File: config.mk
export PLATFORM = asap7
export DESIGN_NAME = tdm_demux
export DESIGN_NICKNAME = d
export VERILOG_FILES = /design/src/rtl/tdm_demux.sv
export SDC_FILE = /design/constraint.sdc
export NUM_CORES = 1
export LEC_CHECK = 0
export BUFFER_PORTS_ARGS = -buffer_cell BUFx4_ASAP7_75t_R
export CAP_MARGIN = 20
export CORE_ASPECT_RATIO = 1.2
export CORE_UTILIZATION = 40
export CORNER = WC
export DETAILED_ROUTE_END_ITERATION = 8
export GPL_ROUTABILITY_DRIVEN = 0
export PLACE_DENSITY_LB_ADDON = 0.2
export SLEW_MARGIN = 20
export SYNTH_ARGS = -nofsm -noshare
export SYNTH_HDL_FRONTEND = slang
export SYNTH_SLANG_ARGS = --single-unit
File: constraint.sdc
# times in ps, capacitances in fF
create_clock -name clk -period 460 [get_ports clk]
set_clock_uncertainty 20 [all_clocks]
set_input_delay 92 -clock clk [delete_from_list [all_inputs] [get_ports clk]]
set_output_delay 92 -clock clk [all_outputs]
set_load 1 [all_outputs]
File: src/rtl/tdm_demux.sv
// tdm_demux -- time-division demultiplexer.
// A shared word line carries N_CH slots per frame; frame_sync marks the
// slot-0 word. Each accepted word is registered into its channel field of
// ch_data with a one-cycle ch_valid strobe. frame_done pulses with the last
// slot; frame_err pulses when a sync arrives mid-frame (the frame restarts).
// Optional feature macro: TDM_DEMUX_PARITY_EN adds din_par (even parity over
// din) and par_err. A word that fails parity is dropped, but the slot counter
// still advances so the frame stays aligned.
//
// Handshake: a word is accepted on any rising edge where din_valid=1; there
// is no back-pressure, so din and frame_sync are only meaningful then.
// The FSM state is visible on busy (busy=1 exactly when the state is RECV).
module tdm_demux #(
  parameter int N_CH = 4,
  parameter int W    = 8
) (
  input  logic              clk,
  input  logic              rst,
  input  logic [W-1:0]      din,
  input  logic              din_valid,
  input  logic              frame_sync,
  output logic [N_CH*W-1:0] ch_data,
  output logic [N_CH-1:0]   ch_valid,
  output logic              frame_done,
  output logic              frame_err,
  output logic              busy
`ifdef TDM_DEMUX_PARITY_EN
  ,
  input  logic              din_par,
  output logic              par_err
`endif
);

  localparam int SW = (N_CH > 1) ? $clog2(N_CH) : 1;

  localparam logic ST_IDLE = 1'b0;
  localparam logic ST_RECV = 1'b1;

  localparam logic [SW-1:0] SLOT_LAST = SW'(N_CH - 1);
  localparam logic [SW-1:0] SLOT_ONE  = SW'(1);

  logic              r_state;
  logic [SW-1:0]     r_slot;
  logic [N_CH*W-1:0] r_ch_data;
  logic [N_CH-1:0]   r_ch_valid;
  logic              r_frame_done;
  logic              r_frame_err;

  logic              w_next_state;
  logic [SW-1:0]     w_next_slot;
  logic              w_hit;      // accepted word lands in a slot
  logic [SW-1:0]     w_idx;      // slot the word lands in
  logic              w_done;
  logic              w_err;
  logic              w_par_ok;
  logic              w_wr;

`ifdef TDM_DEMUX_PARITY_EN
  logic              r_par_err;
  assign w_par_ok = ((^din) == din_par);
`else
  assign w_par_ok = 1'b1;
`endif

  // A parity-failed word consumes its slot but never reaches the channel.
  assign w_wr = w_hit & w_par_ok;

  // Next-state decode: where the accepted word goes and how the frame advances.
  always_comb begin
    w_next_state = r_state;
    w_next_slot  = r_slot;
    w_hit        = 1'b0;
    w_idx        = '0;
    w_done       = 1'b0;
    w_err        = 1'b0;
    if (din_valid) begin
      if (frame_sync) begin
        // Sync always starts a frame; seen while receiving it is an error.
        w_hit = 1'b1;
        w_idx = '0;
        w_err = (r_state == ST_RECV);
        if (N_CH == 1) begin
          w_done       = 1'b1;
          w_next_slot  = '0;
          w_next_state = ST_IDLE;
        end else begin
          w_next_slot  = SLOT_ONE;
          w_next_state = ST_RECV;
        end
      end else if (r_state == ST_RECV) begin
        w_hit = 1'b1;
        w_idx = r_slot;
        if (r_slot == SLOT_LAST) begin
          w_done       = 1'b1;
          w_next_slot  = '0;
          w_next_state = ST_IDLE;
        end else begin
          w_next_slot = r_slot + SLOT_ONE;
        end
      end
      // Unsynced words while IDLE are silently dropped.
    end
  end

  // State, slot counter, channel registers and one-cycle status pulses.
  always_ff @(posedge clk) begin
    if (rst) begin
      r_state      <= ST_IDLE;
      r_slot       <= '0;
      r_ch_data    <= '0;
      r_ch_valid   <= '0;
      r_frame_done <= 1'b0;
      r_frame_err  <= 1'b0;
`ifdef TDM_DEMUX_PARITY_EN
      r_par_err    <= 1'b0;
`endif
    end else begin
      r_state      <= w_next_state;
      r_slot       <= w_next_slot;
      r_frame_done <= w_done;
      r_frame_err  <= w_err;
`ifdef TDM_DEMUX_PARITY_EN
      r_par_err    <= w_hit & ~w_par_ok;
`endif
      for (int k = 0; k < N_CH; k++) begin
        if (w_wr && (w_idx == SW'(k))) begin
          r_ch_data[k*W +: W] <= din;
          r_ch_valid[k]       <= 1'b1;
        end else begin
          r_ch_valid[k]       <= 1'b0;
        end
      end
    end
  end

  assign ch_data    = r_ch_data;
  assign ch_valid   = r_ch_valid;
  assign frame_done = r_frame_done;
  assign frame_err  = r_frame_err;
  assign busy       = (r_state == ST_RECV);
`ifdef TDM_DEMUX_PARITY_EN
  assign par_err    = r_par_err;
`endif

endmodule

==> results.yml, run 1 <==
status:
  status: "complete, no violations"
critical_path:
  crit_type: "register to output port"
  arrival_ps: 301
  r2r_cells: 5
  crit_path_end_kind: "output port"
  critPathLaunchType: "register"
  worstPathRequired_ps: 348
  cp_max_fo: 7
clock_tree:
  cts_root_buf: "BUFx2"
  clockBufferDepth: 2
  cts_tree: "done"
  cts_resized: 0
  htreeDepth: 2
  cts_setup_buffers: 0
  numCtsBuffers: 5
  postCtsHoldBufs: 0
  clock_latency_ps: 80
  clk_pin_slew_ps: 58
  cts.sinks: 41
floorplanning:
  initial_core_util_pct: 40.7
  fp-row-count: 34
  die_x_um: 9.75
  core-area_sq_um: 70.9
  dieArea_sq_um: 110
  io_pins: 51
  die_h_um: 11.3
synth:
  synth_area_sq_um: 28.8
  syn_inst: 217
  seq_area_frac_synth_pct: 41.5
  yosys_register_bits: 41
  postSynthAreaPerCell_sq_um: 0.133
  yosysWarnings: 1
  ys_types: 19
  synth_nets: 229
finish:
  seqCellArea_sq_um: 12.0
  n_antenna_cell: 0
  multi_input_area_sq_um: 8.88
  finalNetCount: 246
  mostFrequentLayoutCell: "BUFx4"
  fill_cells: 375
  drive_gt1_share_pct: 43.4
  final_area_sq_um: 31.2
  areaGrowthSynthToFinish_pct: 8.34
  final_cell_mix: "BUFx4, INVx1, DFFHQNx1"
grt:
  overflow: 0
  grt.total_usage_pct: 5.11
  grt_max_degree: 28
  grt_pass1_wl_um: 707
  grt_pass1_vias: 1568
sta:
  max_freq_mhz: 2420
  setup_violations: 0
  min_period_ps: 413
  rsz0062_at_grt: "no"
  tightestPinTransition_ps: 114
  finalHoldViolations: 0
  fin_crit_sh_pct: 89.9
  fin_tns_setup_ps: 0
  fin_hold_ws_ps: 11.1
  slew_headroom_pct: 64.2
  maxSlewViolCount: 0
drt:
  num_vias: 1648
  vias_per_cell: 5.44
  drc: 0
  wl_m2_um: 187
  first_pass_iters: 3
  drtAntennaViolNets: 0
  drtIter0Drc: 30
  dr_wl_m4_um: 27
  totalWireLength_um: 445
  wl_m3_um: 202
  wl_per_cell_um: 1.47
placement:
  place_area_sq_um: 30.4
  port_buffers: 50
  hpwl_um: 323
min_path:
  min_path_cells: 2
  hp-class: "primary input to register"
power:
  irDropWorstVdd_v: 0.00133
  leakage_nw: 480
  power_density_mw_per_mm2: 4830
flow_run:
  max_cap_violations: 0
## cell type report
cell class / instances / area share, %
inverter: 45 / 6.44
timing repair buffer: 55 / 17.9
multi-input combinational: 86 / 28.4
sequential: 41 / 38.3
clock buffer: 8 / 2.57
tap: 68 / 6.35
## critical path: stages (launching register included)
cell and delay, ps:
DFFHQNx1 117, INVx1 51, BUFx4 52
## flip-flops by register name (all words and copies together), names as in the netlist
name        flops
busy            1
ch_data        32
ch_valid        4
frame_done      1
frame_err       1
r_slot          2
## layer usage
layer | up-vias | part of all wire, % | global-route usage (%)
M5 | 0 | 6.3 | 2.74
M2 | 853 | 42 | 11.0
M7 | - | 0 | 0
M4 | 34 | 6.1 | 2.22
M3 | 75 | 45 | 9.22
M6 | 0 | 0 | 0
M1 | 686 | - | -
## power by group
| group | total (mW) | switching, mW | leakage, nW | internal, mW |
|---|---|---|---|---|
| combinational | 0.0155 | 0.00690 | 362 | 0.00828 |
| clock | 0.0483 | 0.0263 | 12.7 | 0.0220 |
| sequential | 0.0869 | 0.00167 | 106 | 0.0851 |
| total | 0.151 | 0.0349 | 480 | 0.115 |
## worst paths after layout
| check | from | end | slack, ps |
|---|---|---|---|
| max reg2reg | r_slot[0] | ch_data[19] | 76 |
| min reg2reg | ch_data[21] | ch_data[21] | 103 |
| min | rst | r_slot[1] | 11 |
| max | busy | busy | 47 |
## through the flow
step / utilization, % / std cells / setup WS, ps / total power, mW
after floorplan: - / 217 / 69.2 / 0.102
after global placement: 42.9 / 295 / 61.3 / 0.106
after detailed placement: 42.9 / 295 / 57.6 / 0.106
after CTS: 44.1 / 303 / 44.0 / 0.152
after global routing: 44.1 / 303 / 27.7 / 0.155
final: 44.1 / 303 / 46.5 / 0.151
## cells in the mapped netlist
| cell type | instances | area [sq um] |
|---|---|---|
| AND2x2 | 1 | 0.0875 |
| AND4x2 | 1 | 0.117 |
| AND5x1 | 2 | 0.233 |
| AO21x1 | 3 | 0.262 |
| AOI21x1 | 2 | 0.233 |
| BUFx12f | 3 | 0.787 |
| BUFx2 | 12 | 0.875 |
| BUFx4f | 2 | 0.233 |
| BUFx6f | 28 | 4.08 |
| DFFHQNx1 | 41 | 12.0 |
| INVx1 | 44 | 1.92 |
| INVx4 | 1 | 0.0875 |
| NAND2x1 | 33 | 2.89 |
| NOR2x1 | 5 | 0.437 |
| OA211x2 | 32 | 3.73 |
| OA21x2 | 2 | 0.204 |
| OA31x2 | 1 | 0.219 |
| OR4x2 | 1 | 0.117 |
| OR5x1 | 3 | 0.350 |
## kinds of logic after synthesis
family                 Yosys count  synth area share, %
flip-flops                      41                 41.5
AND/OR/NAND/NOR                 46                 14.7
AO/OA/AOI/OAI                   40                 16.1
buffers and inverters           90                 27.7
Note: power is estimated with default switching activity, not from simulation.
==> inputs of run 2 (changes only) <==
RECOVER_POWER = 50   (was default)
==> results.yml, run 2 (synthesis gave the netlist of run 1 again) <==
status:
  status: "complete, no violations"
critical_path:
  crit_chain: "INVx1 -> BUFx4"
  cp_slowest_stage_delay_ps: 117
  crit_path_end_kind: "output port"
  critPathLaunchType: "register"
  cpMaxStageDelayCell: "DFFHQNx1"
  cp_max_fo: 7
  arrival_ps: 301
  worstPathRequired_ps: 348
  crit_type: "register to output port"
clock_tree:
  cts.sinks: 41
  clockBufferDepth: 2
  clk_pin_slew_ps: 58
  clock_latency_ps: 80
  postCtsHoldBufs: 0
  cts_setup_buffers: 0
  cts_tree: "done"
  cts_root_buf: "BUFx2"
  htreeDepth: 2
  numCtsBuffers: 5
  cts_resized: 0
sta:
  fin_hold_ws_ps: 11.1
  min_period_ps: 413
  maxSlewViolCount: 0
  tightestPinTransition_ps: 124
  slew_headroom_pct: 61.4
  setup_violations: 0
  rsz0062_at_grt: "no"
  finalHoldViolations: 0
  fin_tns_setup_ps: 0
  max_freq_mhz: 2420
  fin_crit_sh_pct: 89.9
drt:
  vias_per_cell: 5.44
  totalWireLength_um: 445
  num_vias: 1648
  wl_per_cell_um: 1.47
  drtAntennaViolNets: 0
  drtIter0Drc: 30
  drc: 0
  dr_wl_m4_um: 27
  first_pass_iters: 3
  wl_m2_um: 187
  wl_m3_um: 202
finish:
  n_antenna_cell: 0
  mostFrequentLayoutCell: "BUFx4"
  areaGrowthSynthToFinish_pct: 8.29
  largest_reg_flops: 32
  finalNetCount: 246
  drive_gt1_share_pct: 43.4
  final_cell_mix: "BUFx4, INVx1, DFFHQNx1"
floorplanning:
  initial_core_util_pct: 40.7
  dieArea_sq_um: 110
  fp-row-count: 34
  die_h_um: 11.3
  io_pins: 51
  core-area_sq_um: 70.9
  die_x_um: 9.75
power:
  power_density_mw_per_mm2: 4830
  irDropWorstVdd_v: 0.00133
  power_frac_clock_pct: 32.0
  p_total_uw: 151
  seqPwrFrac_pct: 57.7
  p_sw_share_pct: 23.1
  leakage_nw: 480
  p_comb_share_pct: 10.3
  p_int_uw: 115
  p_sw_uw: 34.9
placement:
  port_buffers: 50
  hpwl_um: 323
min_path:
  hp-class: "primary input to register"
grt:
  grt_pass1_vias: 1568
  grt_pass1_wl_um: 707
  overflow: 0
  grt.total_usage_pct: 5.11
  grt_max_degree: 28
flow_run:
  max_cap_violations: 0
run 2: metal layers:
layer	global-route usage, %	share of wire, %	vias to the layer above
M1	-	-	686
M2	11.0	42	853
M3	9.22	45	75
M4	2.22	6.1	34
M5	2.74	6.3	0
M6	0	0	0
M7	0	0	-
run 2: stage by stage:
| stage | setup slack (ps) | instances | utilization, % | cell area [sq um] |
|---|---|---|---|---|
| floorplan | 69.2 | 217 | - | 28.8 |
| global placement | 61.3 | 295 | 42.9 | 30.4 |
| detailed placement | 57.6 | 295 | 42.9 | 30.4 |
| finish | 46.5 | 303 | 44.0 | 31.2 |
| global route | 27.7 | 303 | 44.0 | 31.2 |
| CTS | 44.0 | 303 | 44.1 | 31.2 |
run 2: critical path: cells and delay by family (launching register included):
| kind | cells | cell delay [ps] |
|---|---|---|
| flip-flops | 1 | 117 |
| buffers and inverters | 2 | 103 |
run 2: cell type report:
type | count | area (sq um)
well taps | 68 | 1.98
multi-input cells | 86 | 8.88
repair buffers | 55 | 5.58
fillers | 376 | 39.7
inverters | 45 | 2.01
clock buffers | 8 | 0.802
flip-flops and latches | 41 | 12.0
run 2: final timing paths:
kind                            slack (ps)        start  cells past startpoint           to
worst max register to register          57    r_slot[0]                      5  ch_data[19]
worst min register to register         103  ch_data[21]                      2  ch_data[21]
worst max-delay path                    47         busy                      2         busy
worst min-delay path                    11          rst                      2    r_slot[1]
run 2: power groups by stage:
stage	combinational [mW]	sequential, mW	clock, mW
after floorplan	0.0117	0.0903	0
after global placement	0.0157	0.0906	0
after detailed placement	0.0157	0.0905	0
after CTS	0.0158	0.0870	0.0492
after global routing	0.0165	0.0872	0.0516
final	0.0155	0.0869	0.0483
==> inputs of run 3 (changes only) <==
MAX_ROUTING_LAYER = M5   (was default)
==> results.yml, run 3 (synthesis gave the netlist of run 1 again) <==
status:
  status: "complete, no violations"
power:
  irDropWorstVdd_v: 0.000969
  power_density_mw_per_mm2: 4570
  leakage_nw: 474
floorplanning:
  io_pins: 51
  fp-row-count: 34
  initial_core_util_pct: 40.7
  dieArea_sq_um: 110
  core-area_sq_um: 70.9
  die_h_um: 11.3
  die_x_um: 9.75
clock_tree:
  cts_setup_buffers: 0
  cts_tree: "done"
  clock_latency_ps: 79
  htreeDepth: 2
  postCtsHoldBufs: 0
  numCtsBuffers: 5
  clockBufferDepth: 2
  cts.sinks: 41
  clk_pin_slew_ps: 54
  cts_resized: 0
  cts_root_buf: "BUFx2"
sta:
  tightestPinTransition_ps: 121
  slew_headroom_pct: 62.1
  maxSlewViolCount: 0
  setup_violations: 0
  layout_setup_ws_ps: 47.9
  fin_tns_setup_ps: 0
  max_freq_mhz: 2430
  min_period_ps: 412
  finalHoldViolations: 0
  rsz0062_at_grt: "no"
  fin_crit_sh_pct: 89.6
min_path:
  hp-class: "primary input to register"
  hold_path.startpoint: "rst"
  min_path_cells: 2
  min_to: "r_slot[1]"
grt:
  grt_max_degree: 28
  grt_pass1_wl_um: 711
  overflow: 0
  grt.total_usage_pct: 6.70
  grt_pass1_vias: 1521
finish:
  fill_cells: 392
  final_cell_mix: "BUFx4, INVx1, DFFHQNx1"
  n_antenna_cell: 0
  largest_reg_flops: 32
  finalNetCount: 246
  drive_gt1_share_pct: 43.4
  areaGrowthSynthToFinish_pct: 7.54
  mostFrequentLayoutCell: "BUFx4"
critical_path:
  arrival_ps: 300
  critPathLaunchType: "register"
  worst-path-buf-inv: 2
  worstPathRequired_ps: 348
  cp_slowest_stage_delay_ps: 117
  cpLargestDelayFamily: "flip-flops"
  r2r_end: "ch_data[16]"
  cp_max_fo: 7
  cpMaxStageDelayCell: "DFFHQNx1"
  r2r_setup_slack_ps: 53
  r2r_cells: 5
  crit_chain: "INVx1 -> BUFx4"
  crit_path_end_kind: "output port"
  reg2reg_from: "r_slot[0]"
  crit_type: "register to output port"
flow_run:
  max_cap_violations: 0
drt:
  wl_m2_um: 194
  dr_wl_m4_um: 27
  top_layer: "M5"
  drtAntennaViolNets: 0
  vias_per_cell: 5.52
  num_vias: 1673
  drtIter0Drc: 39
  wl_m3_um: 196
  totalWireLength_um: 444
  drc: 0
  first_pass_iters: 2
  wl_per_cell_um: 1.47
placement:
  dp_slack_ps: 59.3
  port_buffers: 50
  hpwl_um: 322
run 3: cell type report:
| cell class | instances | area [sq um] | share of cell area (%) |
|---|---|---|---|
| Sequential cell | 41 | 12.0 | 38.6 |
| Multi-Input combinational cell | 86 | 8.88 | 28.6 |
| Timing Repair Buffer | 55 | 5.58 | 18.0 |
| Clock buffer | 8 | 0.583 | 1.88 |
| Tap cell | 68 | 1.98 | 6.40 |
| Inverter | 45 | 2.01 | 6.49 |
run 3: worst max-delay path by stage:
stage / startpoint / endpoint / depth (start not counted)
6_report: busy / busy / 2
5_1_grt: busy / busy / 2
4_1_cts: busy / busy / 2
3_5_place_dp: din_valid / ch_data[31] / 6
3_3_place_gp: din_valid / ch_data[31] / 6
2_1_floorplan: frame_sync / ch_data[23] / 7
run 3: power breakdown:
group / leakage, nW / switching (mW) / total, mW / internal, mW
Sequential: 106 / 0.00167 / 0.0869 / 0.0851
Combinational: 361 / 0.00696 / 0.0156 / 0.00828
Clock: 7.54 / 0.0255 / 0.0391 / 0.0136
Total: 474 / 0.0341 / 0.142 / 0.107
run 3: through the flow:
step / util [%] / power (mW) / area, sq um / instances / hold WS (ps)
2_1_floorplan: - / 0.102 / 28.8 / 217 / 77.3
3_3_place_gp: 42.9 / 0.106 / 30.4 / 295 / 104
3_5_place_dp: 42.9 / 0.106 / 30.4 / 295 / 104
4_1_cts: 43.7 / 0.142 / 31.0 / 303 / 12.0
5_1_grt: 43.7 / 0.146 / 31.0 / 303 / 7.03
6_report: 43.7 / 0.142 / 31.0 / 303 / 14.1
run 3: worst register-to-register path: stages (launching register included):
cell,delay (ps)
DFFHQNx1,117
INVx1,39
OR5x1,66
BUFx2,67
NAND2x1,36
OA211x2,43
run 3: layer usage:
layer	vias up	global-route usage, %
M1	686	-
M2	866	11.8
M3	86	8.93
M4	35	1.93
M5	0	2.70
M6	0	-
M7	-	-
